<file path="src/rtl/shape_processor_modeling_pkg.sv">
// Shared shape processor modelling types: CTRL SFR layout, SHAPE/OPERATION
// encodings and the legality helpers used by the CTRL write path.
package shape_processor_modeling;

    typedef enum logic [1:0] {
        SHAPE_ILLEGAL = 2'b00,
        RECTANGLE     = 2'b01,
        TRIANGLE      = 2'b10,
        KEEP_SHAPE    = 2'b11
    } shape_e;

    typedef enum logic [5:0] {
        PERIMETER      = 6'h00,
        AREA           = 6'h01,
        IS_SQUARE      = 6'h10,
        IS_EQUILATERAL = 6'h20,
        IS_ISOSCELES   = 6'h21,
        KEEP_OPERATION = 6'h3F
    } operation_e;

    typedef struct packed {
        logic [13:0] reserved_hi;
        shape_e      shape;
        logic [9:0]  reserved_lo;
        operation_e  operation;
    } ctrl_sfr_reg;

    // Any SHAPE field value except 'b00 is a meaningful encoding (KEEP included).
    function automatic logic is_legal_shape(input logic [1:0] s);
        return s != SHAPE_ILLEGAL;
    endfunction

    // Only the listed operations plus KEEP_OPERATION are meaningful encodings.
    function automatic logic is_legal_operation(input logic [5:0] o);
        logic legal;
        legal = 1'b0;
        case (o)
            PERIMETER, AREA, IS_SQUARE,
            IS_EQUILATERAL, IS_ISOSCELES,
            KEEP_OPERATION: legal = 1'b1;
            default:        legal = 1'b0;
        endcase
        return legal;
    endfunction

    // Combination check on already-resolved (non-KEEP) shape and operation.
    function automatic logic is_legal_combination(input logic [1:0] s, input logic [5:0] o);
        logic legal;
        legal = 1'b0;
        case (o)
            PERIMETER, AREA: legal = (s == RECTANGLE) || (s == TRIANGLE);
            IS_SQUARE:       legal = (s == RECTANGLE);
            IS_EQUILATERAL,
            IS_ISOSCELES:    legal = (s == TRIANGLE);
            default:         legal = 1'b0;
        endcase
        return legal;
    endfunction

endpackage

</file>
<file path="src/rtl/shape_processor_ctrl_resolve.sv">
// Combinational resolution of a CTRL write: substitutes the KEEP codes with
// the current values and decides whether the whole write must be rejected.
module shape_processor_ctrl_resolve
    import shape_processor_modeling::*;
(
    input  logic [1:0] old_shape,
    input  logic [5:0] old_operation,
    input  logic [1:0] shape_field,
    input  logic [5:0] operation_field,
    output logic [1:0] new_shape,
    output logic [5:0] new_operation,
    output logic       reject
);

    // Resolve KEEP codes, then reject on a bad encoding or a bad pairing.
    always_comb begin
        new_shape     = (shape_field == KEEP_SHAPE) ? old_shape : shape_field;
        new_operation = (operation_field == KEEP_OPERATION) ? old_operation : operation_field;
        reject        = !is_legal_shape(shape_field)
                     || !is_legal_operation(operation_field)
                     || !is_legal_combination(new_shape, new_operation);
    end

endmodule

</file>
<file path="src/rtl/shape_processor_ctrl_sfr.sv">
// CTRL SFR responder: accepts one write at a time, checks it for one cycle,
// then holds an OK/ERROR response until consumed. Reads are served every
// cycle independently of the write FSM.
module shape_processor_ctrl_sfr
    import shape_processor_modeling::*;
#(
    parameter int unsigned ERR_CNT_WIDTH   = 8,
    parameter shape_e      RESET_SHAPE     = RECTANGLE,
    parameter operation_e  RESET_OPERATION = PERIMETER
) (
    input  logic                     clk,
    input  logic                     rst,
    input  logic                     write_valid,
    output logic                     write_ready,
    input  logic [31:0]              write_data,
    output logic                     resp_valid,
    input  logic                     resp_ready,
    output logic                     resp_error,
    input  logic                     read_valid,
    output logic                     read_data_valid,
    output logic [31:0]              read_data,
    output logic [1:0]               shape,
    output logic [5:0]               operation,
    output logic [ERR_CNT_WIDTH-1:0] err_count
);

    typedef enum logic [1:0] {
        IDLE  = 2'd0,
        CHECK = 2'd1,
        RESP  = 2'd2
    } ctrl_state_e;

    ctrl_state_e state;
    ctrl_state_e state_next;

    logic [1:0]  shape_q;
    logic [5:0]  operation_q;
    logic [1:0]  pend_shape_field;
    logic [5:0]  pend_operation_field;
    logic [1:0]  new_shape;
    logic [5:0]  new_operation;
    logic        reject;
    ctrl_sfr_reg ctrl_word;

    // Reserved CTRL bits carry no meaning; this only documents that they are dropped.
    logic unused_reserved;
    assign unused_reserved = ^{write_data[31:18], write_data[15:6]};

    shape_processor_ctrl_resolve u_resolve (
        .old_shape       (shape_q),
        .old_operation   (operation_q),
        .shape_field     (pend_shape_field),
        .operation_field (pend_operation_field),
        .new_shape       (new_shape),
        .new_operation   (new_operation),
        .reject          (reject)
    );

    // FSM state register.
    always_ff @(posedge clk) begin
        if (rst) state <= IDLE;
        else     state <= state_next;
    end

    // FSM next state: IDLE -> CHECK on a write, one CHECK cycle, RESP until consumed.
    always_comb begin
        state_next = state;
        unique case (state)
            IDLE:    if (write_valid) state_next = CHECK;
            CHECK:   state_next = RESP;
            RESP:    if (resp_ready) state_next = IDLE;
            default: state_next = IDLE;
        endcase
    end

    // FSM outputs: ready only when idle, response shown for the whole RESP state.
    always_comb begin
        write_ready = (state == IDLE);
        resp_valid  = (state == RESP);
    end

    // Latch the SHAPE/OPERATION fields of the accepted write for the CHECK cycle.
    always_ff @(posedge clk) begin
        if (rst) begin
            pend_shape_field     <= 2'b00;
            pend_operation_field <= 6'h00;
        end else if (state == IDLE && write_valid) begin
            pend_shape_field     <= write_data[17:16];
            pend_operation_field <= write_data[5:0];
        end
    end

    // Commit or reject the pending write at the end of CHECK, all-or-nothing.
    always_ff @(posedge clk) begin
        if (rst) begin
            shape_q     <= RESET_SHAPE;
            operation_q <= RESET_OPERATION;
            resp_error  <= 1'b0;
            err_count   <= '0;
        end else if (state == CHECK) begin
            resp_error <= reject;
            if (reject) begin
                if (err_count != '1) err_count <= err_count + ERR_CNT_WIDTH'(1);
            end else begin
                shape_q     <= new_shape;
                operation_q <= new_operation;
            end
        end
    end

    // Architectural CTRL image with reserved bits forced to zero.
    always_comb begin
        ctrl_word           = '0;
        ctrl_word.shape     = shape_e'(shape_q);
        ctrl_word.operation = operation_e'(operation_q);
    end

    // Read port: snapshot the current CTRL word one cycle after the request, hold otherwise.
    always_ff @(posedge clk) begin
        if (rst) begin
            read_data_valid <= 1'b0;
            read_data       <= 32'h0;
        end else begin
            read_data_valid <= read_valid;
            if (read_valid) read_data <= ctrl_word;
        end
    end

    assign shape     = shape_q;
    assign operation = operation_q;

endmodule

</file>
<file path="config.mk">
export PLATFORM = asap7
export DESIGN_NAME = shape_processor_ctrl_sfr
export DESIGN_NICKNAME = d
export VERILOG_FILES = /design/src/rtl/shape_processor_modeling_pkg.sv /design/src/rtl/shape_processor_ctrl_resolve.sv /design/src/rtl/shape_processor_ctrl_sfr.sv
export SDC_FILE = /design/constraint.sdc
export NUM_CORES = 1
export LEC_CHECK = 0
export ABC_AREA = 1
export BUFFER_PORTS_ARGS = -buffer_cell BUFx2_ASAP7_75t_R
export CAP_MARGIN = 10
export CORE_MARGIN = 1.5
export CORE_UTILIZATION = 55
export CORNER = WC
export DETAILED_ROUTE_END_ITERATION = 12
export GPL_TIMING_DRIVEN = 1
export PLACE_DENSITY = 0.83
export SETUP_SLACK_MARGIN = 50.0
export SYNTH_ARGS = -nofsm -noshare
export SYNTH_HDL_FRONTEND = slang
export SYNTH_SLANG_ARGS = --single-unit
</file>
<file path="constraint.sdc">
# times in ps, capacitances in fF
create_clock -name clk -period 870 [get_ports clk]
set_input_delay 130.5 -clock clk [delete_from_list [all_inputs] [get_ports clk]]
set_output_delay 130.5 -clock clk [all_outputs]
set_load 1 [all_outputs]
</file>
<file path="asap7_excerpts/config.mk">
# From asap7/config.mk (excerpt)
# A value set with ?= is a default, which the design's own settings replace.
export DONT_USE_CELLS          = *x1p*_ASAP7* *xp*_ASAP7*
export DONT_USE_CELLS          += SDF* ICG*
export IO_PLACER_H             ?= M4
export IO_PLACER_V             ?= M5
export PLACE_DENSITY ?= 0.60
export MIN_ROUTING_LAYER       ?= M2
export MIN_CLK_ROUTING_LAYER   ?= M4
export MAX_ROUTING_LAYER       ?= M7
</file>
<file path="asap7_excerpts/tech.lef">
# From asap7/lef/asap7_tech_1x_201209.lef (excerpt)
LAYER M1
  TYPE ROUTING ;
  DIRECTION VERTICAL ;
  PITCH 0.036 ;
  WIDTH 0.018 ;
END M1
LAYER M2
  TYPE ROUTING ;
  DIRECTION HORIZONTAL ;
  WIDTH 0.018 ;
  PITCH 0.045 0.036 ;
END M2
LAYER M3
  TYPE ROUTING ;
  DIRECTION VERTICAL ;
  PITCH 0.036 ;
  WIDTH 0.018 ;
END M3
LAYER M4
  TYPE ROUTING ;
  DIRECTION HORIZONTAL ;
  PITCH 0.048 ;
  WIDTH 0.024 ;
END M4
LAYER M5
  TYPE ROUTING ;
  DIRECTION VERTICAL ;
  PITCH 0.048 ;
  WIDTH 0.024 ;
END M5
LAYER M6
  TYPE ROUTING ;
  DIRECTION HORIZONTAL ;
  PITCH 0.064 ;
  WIDTH 0.032 ;
END M6
LAYER M7
  TYPE ROUTING ;
  DIRECTION VERTICAL ;
  PITCH 0.064 ;
  WIDTH 0.032 ;
  TYPE ROUTING ;
  DIRECTION VERTICAL ;
END M7
# From asap7/lef/asap7sc7p5t_28_R_1x_220121a.lef (excerpt)
SITE asap7sc7p5t
  CLASS CORE ;
  SIZE 0.054 BY 0.270 ;
END asap7sc7p5t
</file>
<file path="asap7_excerpts/setRC.tcl">
# From asap7/setRC.tcl (excerpt)
# Resistance in kohm and capacitance in fF, per um of wire. Final timing uses extracted values instead.
set_layer_rc -layer M2 -resistance 4.62311E-02 -capacitance 1.84542E-01
set_layer_rc -layer M3 -resistance 3.63251E-02 -capacitance 1.53955E-01
set_layer_rc -layer M4 -resistance 2.03083E-02 -capacitance 1.89434E-01
set_layer_rc -layer M5 -resistance 1.93005E-02 -capacitance 1.71593E-01
set_layer_rc -layer M6 -resistance 1.18619E-02 -capacitance 1.76146E-01
set_layer_rc -layer M7 -resistance 1.25311E-02 -capacitance 1.47030E-01
set_wire_rc -signal -resistance 3.23151E-02 -capacitance 1.73323E-01
set_wire_rc -clock -resistance 5.13971E-02 -capacitance 1.44549E-01
</file>
<file path="asap7_excerpts/cells.lib">
/* An excerpt, not the whole library; the values are those that the flow read. It holds, for a
   selection of cell families, the type with the most instances after synthesis (run 1). Some cells
   of the worst setup path after layout (run 1) are included. Some of that path's arcs have their
   delay table, with only the index points near the path's slews and loads. All files have the units
   and conditions of the first. Everything else is left out. */
/* asap7/lib/NLDM/asap7sc7p5t_INVBUF_RVT_SS_nldm_220122.lib.gz */
library (asap7sc7p5t_INVBUF_RVT_SS_nldm_211120) {
  delay_model : table_lookup;
  capacitive_load_unit (1,ff);
  leakage_power_unit : "1pW";
  time_unit : "1ps";
  voltage_unit : "1V";
  input_threshold_pct_fall : 50;
  input_threshold_pct_rise : 50;
  nom_temperature : 100;
  nom_voltage : 0.63;
  output_threshold_pct_fall : 50;
  output_threshold_pct_rise : 50;
  slew_lower_threshold_pct_fall : 10;
  slew_lower_threshold_pct_rise : 10;
  slew_upper_threshold_pct_fall : 90;
  slew_upper_threshold_pct_rise : 90;
  operating_conditions (PVT_0P63V_100C) {
    process : 1;
    temperature : 100;
    voltage : 0.63;
  }
  lu_table_template (delay_template_7x7_x1) {
    variable_1 : input_net_transition;
    variable_2 : total_output_net_capacitance;
  }
  cell (BUFx2_ASAP7_75t_R) {
    area : 0.0729;
    leakage_power () {
      value : 1885.9;
    }
    pin (Y) {
      direction : output;
      function : "A";
    }
    pin (A) {
      direction : input;
      capacitance : 0.5065;
      rise_capacitance : 0.5065;
      fall_capacitance : 0.506375;
    }
  }
  cell (INVx1_ASAP7_75t_R) {
    area : 0.04374;
    leakage_power () {
      value : 707.158;
    }
    pin (Y) {
      direction : output;
      function : "!A";
    }
    pin (A) {
      direction : input;
      capacitance : 0.578766;
      rise_capacitance : 0.578766;
      fall_capacitance : 0.578112;
    }
  }
  cell (INVx4_ASAP7_75t_R) {
    area : 0.08748;
    pin (Y) {
      direction : output;
      function : "!A";
      timing () {
        related_pin : "A";
        timing_sense : negative_unate;
        timing_type : combinational;
        cell_fall (delay_template_7x7_x1) {
          index_1 ("40, 80");
          index_2 ("2.88, 5.76");
          values ( \
            "17.1784, 22.9865", \
            "23.169, 31.2518" \
          );
        }
      }
    }
    pin (A) {
      direction : input;
      capacitance : 2.17094;
      rise_capacitance : 2.17094;
      fall_capacitance : 2.16903;
    }
  }
}
/* asap7/lib/NLDM/asap7sc7p5t_OA_RVT_SS_nldm_211120.lib.gz */
library (asap7sc7p5t_OA_RVT_SS_nldm_211120) {
  lu_table_template (delay_template_7x7_x1) {
    variable_1 : input_net_transition;
    variable_2 : total_output_net_capacitance;
  }
  cell (OAI21x1_ASAP7_75t_R) {
    area : 0.11664;
    pin (Y) {
      direction : output;
      function : "(!A1 * !A2) + (!B)";
      timing () {
        related_pin : "A1";
        timing_sense : negative_unate;
        timing_type : combinational;
        cell_rise (delay_template_7x7_x1) {
          index_1 ("20, 40");
          index_2 ("5.76, 11.52");
          values ( \
            "51.8059, 88.3018", \
            "58.0573, 94.6198" \
          );
        }
      }
      timing () {
        related_pin : "A2";
        timing_sense : negative_unate;
        timing_type : combinational;
        cell_fall (delay_template_7x7_x1) {
          index_1 ("80, 160");
          index_2 ("1.44, 2.88");
          values ( \
            "29.6402, 38.1555", \
            "39.1273, 50.472" \
          );
        }
      }
    }
    pin (A1) {
      direction : input;
      capacitance : 1.02824;
      rise_capacitance : 1.02824;
      fall_capacitance : 1.01848;
    }
    pin (A2) {
      direction : input;
      capacitance : 0.874367;
      rise_capacitance : 0.874367;
      fall_capacitance : 0.872499;
    }
    pin (B) {
      direction : input;
      capacitance : 1.16756;
      rise_capacitance : 1.16664;
      fall_capacitance : 1.16756;
    }
  }
}
/* asap7/lib/NLDM/asap7sc7p5t_SEQ_RVT_SS_nldm_220123.lib */
library (asap7sc7p5t_SEQ_RVT_SS_nldm_220123) {
  lu_table_template (delay_template_7x7) {
    variable_1 : input_net_transition;
    variable_2 : total_output_net_capacitance;
  }
  cell (DFFHQNx1_ASAP7_75t_R) {
    area : 0.2916;
    leakage_power () {
      value : 3148.24;
    }
    pin (QN) {
      direction : output;
      function : "IQN";
      timing () {
        related_pin : "CLK";
        timing_sense : non_unate;
        timing_type : rising_edge;
        cell_rise (delay_template_7x7) {
          index_1 ("40, 80, 160");
          index_2 ("1.44, 2.88, 5.76");
          values ( \
            "88.81, 101.323, 122.435", \
            "99.1698, 111.686, 132.8", \
            "113.873, 126.389, 147.51" \
          );
        }
      }
    }
    pin (CLK) {
      direction : input;
      capacitance : 0.446638;
      rise_capacitance : 0.446567;
      fall_capacitance : 0.446638;
    }
    pin (D) {
      direction : input;
      capacitance : 0.524726;
      rise_capacitance : 0.524726;
      fall_capacitance : 0.518657;
    }
    ff (IQN,IQNN) {
      clocked_on : "CLK";
      next_state : "!D";
    }
  }
}
/* asap7/lib/NLDM/asap7sc7p5t_SIMPLE_RVT_SS_nldm_211120.lib.gz */
library (asap7sc7p5t_SIMPLE_RVT_SS_nldm_211120) {
  lu_table_template (delay_template_7x7_x1) {
    variable_1 : input_net_transition;
    variable_2 : total_output_net_capacitance;
  }
  cell (NAND2x2_ASAP7_75t_R) {
    area : 0.1458;
    pin (Y) {
      direction : output;
      function : "(!A) + (!B)";
      timing () {
        related_pin : "A";
        timing_sense : negative_unate;
        timing_type : combinational;
        cell_rise (delay_template_7x7_x1) {
          index_1 ("40, 80");
          index_2 ("2.88, 5.76");
          values ( \
            "32.4294, 42.0363", \
            "43.7543, 56.1302" \
          );
        }
        cell_fall (delay_template_7x7_x1) {
          index_1 ("10, 20, 40");
          index_2 ("1.44, 2.88");
          values ( \
            "11.9197, 15.1628", \
            "14.4931, 17.9546", \
            "18.0877, 22.2711" \
          );
        }
      }
    }
    pin (A) {
      direction : input;
      capacitance : 1.79122;
      rise_capacitance : 1.79122;
      fall_capacitance : 1.73033;
    }
    pin (B) {
      direction : input;
      capacitance : 1.91095;
      rise_capacitance : 1.91095;
      fall_capacitance : 1.90864;
    }
  }
  cell (NOR2x2_ASAP7_75t_R) {
    area : 0.1458;
    pin (Y) {
      direction : output;
      function : "(!A * !B)";
      timing () {
        related_pin : "B";
        timing_sense : negative_unate;
        timing_type : combinational;
        cell_fall (delay_template_7x7_x1) {
          index_1 ("20, 40, 80");
          index_2 ("2.88, 5.76, 11.52");
          values ( \
            "19.4243, 26.5561, 40.7421", \
            "25.9905, 34.0992, 48.1849", \
            "35.3628, 46.5631, 63.4651" \
          );
        }
      }
    }
    pin (A) {
      direction : input;
      capacitance : 1.81013;
      rise_capacitance : 1.75854;
      fall_capacitance : 1.81013;
    }
    pin (B) {
      direction : input;
      capacitance : 1.92722;
      rise_capacitance : 1.92722;
      fall_capacitance : 1.9247;
    }
  }
}
</file>
# The excerpt's cells in the synthesized netlist (run 1)

Cells by type:

| cell type        | number | total area (µm²) |
|---|---|---|
| INVx1            | 54     | 2.362 |
| BUFx2            | 37     | 2.697 |
| DFFHQNx1         | 36     | 10.498 |
| OAI21x1          | 22     | 2.566 |
| NOR2x2           | 13     | 1.895 |
| NAND2x2          | 4      | 0.583 |
| INVx4            | 1      | 0.087 |
| other types (18) | 111    | 11.679 |
| all cells        | 278    | 32.368 |

# Cell delays on the worst setup path of the routed design (run 1)

With extracted wires. A load is pins plus wire; the timer also models wire resistance, so a delay can differ from the table's value at that load.

Kind: reg2reg
Clock arrival at the launching flip-flop: 80.0 ps

Arcs:

| cell type | timing arc | edge in and out | input wire delay (ps) | input transition (ps) | fanout | load (fF) | cell delay (ps) | arrival at the output (ps) |
|---|---|---|---|---|---|---|---|---|
| DFFHQNx1  | CLK -> QN  | rise -> rise    | 0.0                   | 58.0                  | 4      | 4.80      | 119.9           | 199.9 |
| NOR2x2    | A -> Y     | rise -> fall    | 0.3                   | 87.5                  | 3      | 4.79      | 47.1            | 247.3 |
| NAND2x2   | A -> Y     | fall -> rise    | 0.3                   | 49.0                  | 3      | 3.90      | 38.5            | 286.1 |
| NOR2x2    | B -> Y     | rise -> fall    | 0.3                   | 44.9                  | 3      | 4.18      | 30.7            | 317.0 |
| NAND2x2   | B -> Y     | fall -> rise    | 0.7                   | 33.0                  | 1      | 1.90      | 23.1            | 340.9 |
| NAND2x2   | A -> Y     | rise -> fall    | 0.2                   | 27.1                  | 1      | 1.92      | 17.0            | 358.0 |
| NOR2x2    | A -> Y     | fall -> rise    | 0.2                   | 21.1                  | 3      | 4.73      | 29.0            | 387.1 |
| INVx4     | A -> Y     | rise -> fall    | 0.4                   | 44.1                  | 2      | 3.55      | 19.1            | 406.7 |
| OAI21x1   | A1 -> Y    | fall -> rise    | 0.1                   | 20.1                  | 8      | 8.59      | 69.3            | 476.1 |
| OAI21x1   | A2 -> Y    | rise -> fall    | 1.1                   | 137.2                 | 1      | 2.09      | 41.1            | 518.3 |
| NOR2x2    | B -> Y     | fall -> rise    | 0.2                   | 57.4                  | 1      | 0.60      | 18.6            | 537.1 |

Data arrival time: 537.2 ps
Required time: 926.5 ps
Path slack: 389.4 ps

==> summary.txt, run 1 <==
Placement
  • Routability cong.: 0.5233
  • Final HPWL DP: 441.1 microns
  • IO Port Bufs: 40
  • Worst slack, placed: 397.8 ps

Power and ir drop
  • LEAKAGE: 410.8 nW
  • Sequential share of power: 0.452
  • Switching Share: 0.2863
  • Clock power frac: 0.334
  • VDD IR max: 0.9135 mV
  • Pint: 0.00006666 W
  • Logic gate share of total power: 0.214
  • Pwr Density: 2595 nW/um^2
  • Switching power: 0.00002691 W

Floorplanning
  • Die area: 113.9 sq um
  • Starting Density: 0.5831
  • Die Wd: 10.67 microns
  • Ports: 89
  • Core Region: 55.51 sq um
  • Die height: 10.67 microns
  • Row Count: 27

Timing
  • Final WS setup: 389.4 ps
  • Final worst path period share: 0.5525
  • Worst clock skew: 9.271 ps
  • Unrepaired setup endpoints after global routing: no
  • Minimum clock period: 480.7 ps
  • Headroom to the max-slew limit: 0.3991
  • Sum Neg Setup Slack: 0 ps
  • Fin. max-slew vios: 0
  • Slew @ Worst Pin: 192.3 ps
  • # setup viols final: 0
  • F_max: 2081 MHz
  • Fin. Hold Viols: 0

Drt
  • Antenna Nets Post-Route: 0
  • Routed vias/inst: 5.440
  • Via count: 1,991
  • First-pass iteration count of the detailed router: 3
  • DRT Wirelength: 519 microns
  • DRC: 0
  • DR iter-0 viols: 23
  • WL/cell: 1.418 microns

Clock tree
  • Setup bufs post-CTS: 0
  • PostCTS Resize Cnt: 0
  • CTS Buf Count: 5
  • CTS tree: built
  • Clk buf depth: 2
  • Worst-Skew Late Latency: 80 ps
  • Hold buffer count at CTS: 0
  • Root Buffer Master: BUFx2
  • Total clock sinks: 36
  • Clock transition at path regs: 58 ps
  • CTS H-tree depth: 2

Global routing
  • Number of global-route vias before repair: 1,938
  • Pin count of the biggest net entering global routing: 26
  • Total grt overflow: 0
  • First-pass GRT wire length: 867 microns
  • Gr usage total: 0.05930

Final layout
  • Commonest non-fill, non-tap cells in the layout: INVx1 (54), BUFx2 (46), DFFHQNx1 (36)
  • Commonest non-fill, non-tap cell in the layout: INVx1
  • Nets: 348
  • Ratio of cells with drive above 1 in the final layout: 0.3590
  • P&R area growth vs syn: 11.89%
  • Diode count: 0

Synthesis
  • Yosys warning count: 1
  • Post-Syn Area: 32.37 sq um
  • Post-synthesis sequential area ratio: 0.3243
  • Synth Register Bits: 36
  • Library cells used by synthesis: 25
  • Mapped Cells: 278
  • Mean Syn Cell Area: 0.1164 sq um

Hold path
  • Min-delay src: write_valid
  • Hold Path Sink: state[0]
  • Worst hold path stage count: 2
  • Worst hold path type: input port to flip-flop

Critical path
  • Crit. End Element: flip-flop
  • Reg2Reg Depth: 10
  • R2R Path Start: pend_operation_field[5]
  • WS Path Type: flip-flop to flip-flop
  • Critical R2R Capture: err_count[0]
  • Critical path required time: 927 ps
  • Worst Path Arrival: 537 ps
  • Crit path max fanout: 8
  • Reg2reg setup slack: 389 ps
  • Critical Path Source Type: flip-flop

Run
  • Max-cap violations: 0

Run status
  • Status: finished, final reports clean
==> worst max path at each step <==
| stage | endpoint | depth (start not counted) | slack (ps) | start |
|---|---|---|---|---|
| finish | err_count[0] | 10 | 389 | pend_operation_field[5] |
| floorplan | err_count[0] | 10 | 434 | pend_operation_field[5] |
| global route | err_count[0] | 10 | 365 | pend_operation_field[5] |
| CTS | err_count[0] | 10 | 386 | pend_operation_field[5] |
| global placement | err_count[4] | 10 | 406 | pend_operation_field[5] |
| detailed placement | err_count[0] | 10 | 398 | pend_operation_field[5] |
==> kinds of logic after synthesis <==
kind of cell,after synthesis,share of synthesized area
flops,36,0.3243
buf+inv,96,0.1676
compound gates,63,0.2171
simple gates,75,0.2550
xor+xnor,7,0.03468
other cells,1,0.001351
==> power by group through the flow <==
stage / clock network (W) / logic (W) / registers (W)
floorplan: 0 / 0.0000192 / 0.0000440
global placement: 0 / 0.0000199 / 0.0000441
detailed placement: 0 / 0.0000202 / 0.0000441
CTS: 0.0000317 / 0.0000203 / 0.0000425
global route: 0.0000331 / 0.0000214 / 0.0000426
finish: 0.0000314 / 0.0000201 / 0.0000425
==> critical path, stage by stage, from the launching register on <==
cell	delay (ps)
DFFHQNx1	120
NOR2x2	47
NAND2x2	38
NOR2x2	31
NAND2x2	23
NAND2x2	17
NOR2x2	29
INVx4	19
OAI21x1	69
OAI21x1	41
NOR2x2	19
==> synth_stat cells <==
master	n	area [sq um]
AND2x2	7	0.6124
AND3x1	2	0.1750
AO21x1	2	0.1750
AO21x2	1	0.1021
AOI21x1	13	1.516
BUFx2	37	2.697
BUFx4	1	0.1021
DFFHQNx1	36	10.50
INVx1	54	2.362
INVx2	3	0.1750
INVx4	1	0.08748
NAND2x1	27	2.362
NAND2x2	4	0.5832
NAND3x1	2	0.3208
NAND3x2	1	0.2916
NOR2x1	15	1.312
NOR2x2	13	1.895
NOR3x1	2	0.3208
NOR3x2	1	0.2916
OA211x2	8	0.9331
OA21x2	17	1.735
OAI21x1	22	2.566
OR3x1	1	0.08748
TIELOx1	1	0.04374
XOR2x2	7	1.123
==> metal layers <==
layer	wire [microns]	up-vias	GRT usage
M1	-	856	-
M2	202	1010	0.1223
M3	239	95	0.1172
M4	55	30	0.02832
M5	21	0	0.02149
M6	0	0	0
M7	0	-	0
==> area by class of cell <==
| cell class | count | area (sq um) |
|---|---|---|
| Fill cell | 319 | 19.29 |
| Tap cell | 54 | 1.575 |
| Tie cell | 24 | 1.050 |
| Multi-Input combinational cell | 145 | 16.40 |
| Timing Repair Buffer | 41 | 2.989 |
| Inverter | 58 | 2.624 |
| Clock inverter | 1 | 0.07290 |
| Sequential cell | 36 | 10.50 |
| Clock buffer | 7 | 1.006 |
==> sequential cells by signal (all words and copies together), names as in the netlist <==
register / cells
operation: 6
err_count: 8
read_data_valid: 1
shape: 2
state: 2
pend_operation_field: 6
resp_error: 1
read_data: 8
pend_shape_field: 2
==> per-stage QoR <==
step,power (W),hold WS [ps],util,area (sq um),instances
3_5_place_dp,0.00006435,80.63,0.6330,35.14,358
6_report,0.00009398,70.12,0.6525,36.22,366
3_3_place_gp,0.00006399,79.31,0.6330,35.14,358
5_1_grt,0.00009720,63.63,0.6525,36.22,366
2_1_floorplan,0.00006320,75.87,-,33.37,301
4_1_cts,0.00009451,68.22,0.6525,36.22,366
Note: power is estimated with default switching activity, not from simulation.
==> inputs of run 2 (changes only) <==
- CORE_UTILIZATION: 55 -> 51
- PLACE_DENSITY: 0.83 -> 0.77
- clock period: 870 -> 500 ps (I/O delays scaled with it)
==> run 2 against run 1 <==
Final cell count grew 3.3%; non-clock buffer count grew 8; critical path type unchanged; total power grew 59%; global-route usage shrank 0.45 points; sequential share of layout area shrank 0.45 points; critical path depth shrank 2; sequential power grew 73%; count of clock-buffer cells in the layout is the same; utilization shrank 6.1 points; worst setup slack lost 330 ps; critical endpoint is now resp_error; highest routed layer unchanged; flip-flop and latch count is the same.
==> summary.txt, run 2 (synthesis results as in run 1) <==
Drt
  • WL/cell: 1.384 microns (-2.4%)
  • DRT Wirelength: 523 microns (+0.77%)
  • First-pass iteration count of the detailed router: 2 (-1)
  • DR iter-0 viols: 32 (+39%)
  • DRC: 0 (unchanged)
  • Routed vias/inst: 5.283 (-2.9%)
  • Antenna Nets Post-Route: 0 (unchanged)
  • Via count: 1,997 (+0.30%)

Global routing
  • Total grt overflow: 0 (unchanged)
  • Gr usage total: 0.05476 (-0.004541)
  • First-pass GRT wire length: 866 microns (-0.12%)
  • Pin count of the biggest net entering global routing: 22 (-15%)
  • Number of global-route vias before repair: 1,886 (-2.7%)

Critical path
  • Slowest stage delay, CP: 109 ps (-11 ps)
  • WS Path Type: flip-flop to flip-flop
  • Critical Path Source Type: flip-flop
  • Worst path top cell family by delay: simple AND/OR/NAND/NOR gates
  • Worst Path Arrival: 496 ps (-41 ps)
  • Buf/Inv on CP: 0 (-1)
  • Slowest cell on crit path: DFFHQNx1
  • Reg2reg setup slack: 59 ps (-330 ps)
  • Crit path max fanout: 6 (-2)
  • Crit-path cells: NOR2x2, NAND3x2, OAI21x1, NAND2x1, NAND2x1, NAND3x1, OAI21x1, AOI21x1
  • Critical path required time: 556 ps (-371 ps)
  • Crit. End Element: flip-flop

Final layout
  • Diode count: 0 (unchanged)
  • Commonest non-fill, non-tap cell in the layout: INVx1
  • Commonest non-fill, non-tap cells in the layout: INVx1 (54), BUFx2 (51), DFFHQNx1 (36)
  • P&R area growth vs syn: 13.65%
  • Nets: 356 (+2.3%)
  • Ratio of cells with drive above 1 in the final layout: 0.3750 (+0.01603)
  • Biggest regs: err_count: 8 flops, read_data: 8 flops

Timing
  • F_max: 2269 MHz (+9.1%)
  • Fin. Hold Viols: 0 (unchanged)
  • Worst hold slack: 18.48 ps (-51.64 ps)
  • # setup viols final: 0 (unchanged)
  • Sum Neg Setup Slack: 0 ps (unchanged)
  • Final worst path period share: 0.8813 (+0.3289)
  • Worst clock skew: 8.381 ps (-0.8900 ps)
  • Minimum clock period: 440.7 ps (-39.98 ps)
  • Headroom to the max-slew limit: 0.2787 (-0.1204)
  • Slew @ Worst Pin: 230.8 ps (+38.54 ps)
  • Fin. max-slew vios: 0 (unchanged)
  • Unrepaired setup endpoints after global routing: yes

Floorplanning
  • Die area: 120.3 sq um (+5.6%)
  • Row Count: 29 (+7.4%)
  • Core Region: 62.15 sq um (+12%)
  • Ports: 89 (unchanged)
  • Die height: 10.97 microns (+2.8%)
  • Die Wd: 10.97 microns (+2.8%)
  • Starting Density: 0.5208 (-0.06238)

Power and ir drop
  • LEAKAGE: 420.3 nW (+2.3%)
  • Pwr Density: 4052 nW/um^2 (+56%)
  • Total Power: 0.0001490 W (+59%)
  • VDD IR max: 1.228 mV (+34%)

Placement
  • Final HPWL DP: 435.9 microns (-1.2%)
  • IO Port Bufs: 40 (unchanged)
  • Routability cong.: 0.4942 (-5.6%)

Run
  • Max-cap violations: 0 (unchanged)

Clock tree
  • CTS Buf Count: 5 (unchanged)
  • Hold buffer count at CTS: 0 (unchanged)
  • Worst-Skew Late Latency: 78 ps (-2 ps)
  • Clk buf depth: 2 (unchanged)
  • Total clock sinks: 36 (unchanged)
  • CTS H-tree depth: 2 (unchanged)
  • Root Buffer Master: BUFx2
  • Clock transition at path regs: 52 ps (-6 ps)
  • CTS tree: built

Hold path
  • Worst hold path type: input port to flip-flop

Run status
  • Status: finished, final reports clean
==> run 2: changes by cell type in the layout (fill, tap and decap cells not counted) <==
cell | before | now
BUFx24 | 1 | 0
BUFx2 | 46 | 51
BUFx3 | 0 | 1
BUFx6f | 0 | 3
==> run 2: final cells by class <==
cell class	instances	area [sq um]
multi-input combinational	145	16.40
timing repair buffer	49	3.805
clock buffer	7	0.6415
tap	58	1.691
fill	352	25.37
inverter	58	2.624
tie	24	1.050
clock inverter	1	0.07290
sequential	36	10.50
==> run 2: path summary, 6_finish.rpt <==
| kind | start | to | cells after the start |
|---|---|---|---|
| worst max register to register | pend_operation_field[3] | resp_error | 8 |
| worst max-delay path | pend_operation_field[3] | resp_error | 8 |
| worst min-delay path | write_valid | state[0] | 2 |
| worst min register to register | resp_error | resp_error | 1 |
==> run 2: metal layers <==
metal	track usage	wire length (microns)	vias to the layer above
M1	-	-	872
M4	0.02379	50	31
M7	0	0	-
M3	0.09794	228	103
M5	0.02083	23	0
M6	0	0	0
M2	0.1251	221	991
==> run 2: metrics by stage <==
stage	std cells	utilization	instance area [sq um]	setup WS (ps)
2_1_floorplan	301	-	33.37	64.17
3_3_place_gp	364	0.5698	35.41	32.84
3_5_place_dp	364	0.5698	35.41	31.52
4_1_cts	376	0.5883	36.57	53.75
5_1_grt	378	0.5918	36.79	40.75
6_report	378	0.5918	36.79	59.33
==> run 2: what timing repair did <==
action | 4_1_cts | 5_1_grt
setup buffers | 4 | 2
resized for setup | 0 | 0
setup endpoints to repair | 9 | 10
pin swaps | 2 | 0
==> run 2: report_power, final <==
part           switching (W)  total [W]  internal (W)  leakage (nW)
Combinational      0.0000210  0.0000368     0.0000155           312
Sequential        0.00000252  0.0000735     0.0000709          97.7
Clock              0.0000220  0.0000387     0.0000167          11.0
==> inputs of run 3 (changes only) <==
- CELL_PAD_IN_SITES_DETAIL_PLACEMENT: not set -> 0
- CELL_PAD_IN_SITES_GLOBAL_PLACEMENT: not set -> 1
- CORE_UTILIZATION: 51 -> 38
==> run 3 against run 2 <==
Total power fell by 2.3%; clock skew fell by 1.4 ps; via count grew 1.4%; sequential power about the same; combinational power down 1%; critical endpoint unchanged; largest cell class unchanged; highest routed layer unchanged.
==> summary.txt, run 3 (synthesis results as in run 1) <==
Placement
  • IO Port Bufs: 40 (unchanged)
  • Final HPWL DP: 464.2 microns (+6.5%)
  • Routability cong.: 0.5144 (+4.1%)

Timing
  • F_max: 2303 MHz (+1.5%)
  • Headroom to the max-slew limit: 0.3642 (+0.08550)
  • # setup viols final: 0 (unchanged)
  • Sum Neg Setup Slack: 0 ps (unchanged)
  • Worst hold slack: 16.42 ps (-2.054 ps)
  • Fin. max-slew vios: 0 (unchanged)
  • Slew @ Worst Pin: 203.5 ps (-27.36 ps)
  • Minimum clock period: 434.3 ps (-6.365 ps)
  • Fin. Hold Viols: 0 (unchanged)
  • Worst clock skew: 6.953 ps (-1.428 ps)
  • Final worst path period share: 0.8686 (-0.01273)
  • Unrepaired setup endpoints after global routing: yes

Drt
  • Antenna Nets Post-Route: 0 (unchanged)
  • DRT Wirelength: 550 microns (+5.2%)
  • DRC: 0 (unchanged)
  • Via count: 2,024 (+1.4%)
  • Routed vias/inst: 5.271 (-0.23%)
  • WL/cell: 1.432 microns (+3.5%)
  • DR iter-0 viols: 42 (+31%)
  • First-pass iteration count of the detailed router: 3 (+1)

Critical path
  • WS Path Type: flip-flop to flip-flop
  • Reg2reg setup slack: 66 ps (+6 ps)
  • Reg2Reg Depth: 8 (unchanged)
  • Buf/Inv on CP: 0 (unchanged)
  • Crit-path cells: NOR2x2, NAND3x2, OAI21x1, NAND2x1, NAND2x1, NAND3x1, OAI21x1, AOI21x1
  • Critical path required time: 555 ps (about the same)
  • Worst path top cell family by delay: simple AND/OR/NAND/NOR gates
  • Slowest stage delay, CP: 106 ps (-3 ps)
  • Crit path max fanout: 6 (unchanged)
  • R2R Path Start: pend_operation_field[3]
  • Crit. End Element: flip-flop
  • Worst Path Arrival: 489 ps (-7 ps)
  • Critical R2R Capture: resp_error
  • Critical Path Source Type: flip-flop
  • Slowest cell on crit path: DFFHQNx1

Final layout
  • Sequential Area: 10.50 sq um (unchanged)
  • Nets: 355 (-0.28%)
  • Diode count: 0 (unchanged)
  • Commonest non-fill, non-tap cell in the layout: INVx1
  • Biggest regs: err_count: 8 flops, read_data: 8 flops
  • Commonest non-fill, non-tap cells in the layout: INVx1 (54), BUFx2 (51), DFFHQNx1 (36)
  • P&R area growth vs syn: 13.42%
  • Ratio of cells with drive above 1 in the final layout: 0.3711 (-0.003931)
  • Fillcell total: 459 (+30%)
  • Multi-input gate area: 16.40 sq um (unchanged)

Global routing
  • First-pass GRT wire length: 909 microns (+5.0%)
  • Total grt overflow: 0 (unchanged)
  • Pin count of the biggest net entering global routing: 21 (-4.5%)
  • Number of global-route vias before repair: 1,995 (+5.8%)
  • Gr usage total: 0.04602 (-0.008735)

Clock tree
  • Clk buf depth: 2 (unchanged)
  • CTS Buf Count: 5 (unchanged)
  • Clock transition at path regs: 53 ps (about the same)
  • CTS tree: built
  • Root Buffer Master: BUFx2
  • Total clock sinks: 36 (unchanged)
  • Worst-Skew Late Latency: 77 ps (about the same)
  • Hold buffer count at CTS: 0 (unchanged)
  • CTS H-tree depth: 2 (unchanged)

Run
  • Max-cap violations: 0 (unchanged)

Floorplanning
  • Core Region: 81.79 sq um (+32%)
  • Die area: 149.5 sq um (+24%)
  • Die Wd: 12.23 microns (+12%)
  • Row Count: 33 (+14%)
  • Starting Density: 0.3957 (-0.1250)
  • Die height: 12.23 microns (+12%)
  • Ports: 89 (unchanged)

Hold path
  • Hold Path Sink: state[0]
  • Min-delay src: write_valid
  • Worst hold path type: input port to flip-flop
  • Worst hold path stage count: 2 (unchanged)

Power and ir drop
  • LEAKAGE: 411.5 nW (-2.1%)
  • VDD IR max: 1.092 mV (-11%)
  • Pwr Density: 3966 nW/um^2 (-2.1%)

Run status
  • Status: finished, final reports clean
==> run 3: changes by cell type in the layout (fill, tap and decap cells not counted) <==
cell,before,now
INVx3,1,0
BUFx4f,0,3
BUFx10,1,0
BUFx3,1,0
BUFx6f,3,1
==> run 3: worst reg2reg max path, stage by stage, from the launching register on <==
cell and delay (ps):
DFFHQNx1 106, NOR2x2 39, NAND3x2 45, OAI21x1 38
NAND2x1 37, NAND2x1 22, NAND3x1 60, OAI21x1 39
AOI21x1 28
==> run 3: power breakdown <==
part | switching, W | internal, W
combinational | 0.0000209 | 0.0000151
sequential | 0.00000259 | 0.0000709
clock | 0.0000220 | 0.0000137
==> run 3: layout make-up <==
cell class | instances | share of cell area
Clock buffer | 7 | 0.01628
Tie cell | 24 | 0.02859
Tap cell | 66 | 0.05242
Sequential cell | 36 | 0.2859
Inverter | 58 | 0.07149
Multi-Input combinational cell | 145 | 0.4468
Timing Repair Buffer | 48 | 0.09849
==> run 3: through the flow <==
step	instance area [sq um]	power (W)	std cells	utilization	worst slack, ps
after floorplan	33.37	0.0001097	301	-	64.17
after global routing	36.71	0.0001515	384	0.4488	44.66
after detailed placement	35.65	0.0001120	372	0.4358	30.10
after global placement	35.65	0.0001117	372	0.4358	31.67
after CTS	36.46	0.0001460	381	0.4458	55.35
final	36.71	0.0001456	384	0.4488	65.70
==> run 3: timing repair <==
action	CTS	global route
setup buffers	2	3
hold endpoints to repair	0	0
endpoints found under the setup margin	10	13
pin swaps	1	0
resized for setup	0	1
==> run 3: worst max path at each step <==
stage	from	to	cells after the start
finish	pend_operation_field[3]	resp_error	8
global route	pend_operation_field[3]	resp_error	8
CTS	pend_operation_field[3]	resp_error	8
detailed placement	pend_operation_field[5]	err_count[5]	10
global placement	pend_operation_field[5]	err_count[5]	10
floorplan	pend_operation_field[5]	err_count[0]	10
==> run 3: layer usage <==
layer  vias to the layer above  GRT usage  routed length, microns
M2                        1028     0.1007                     232
M4                          33    0.01888                      47
M5                           0    0.01698                      26
M7                           -          0                       0
M6                           0          0                       0
M1                         869          -                       -
M3                          94    0.08800                     244
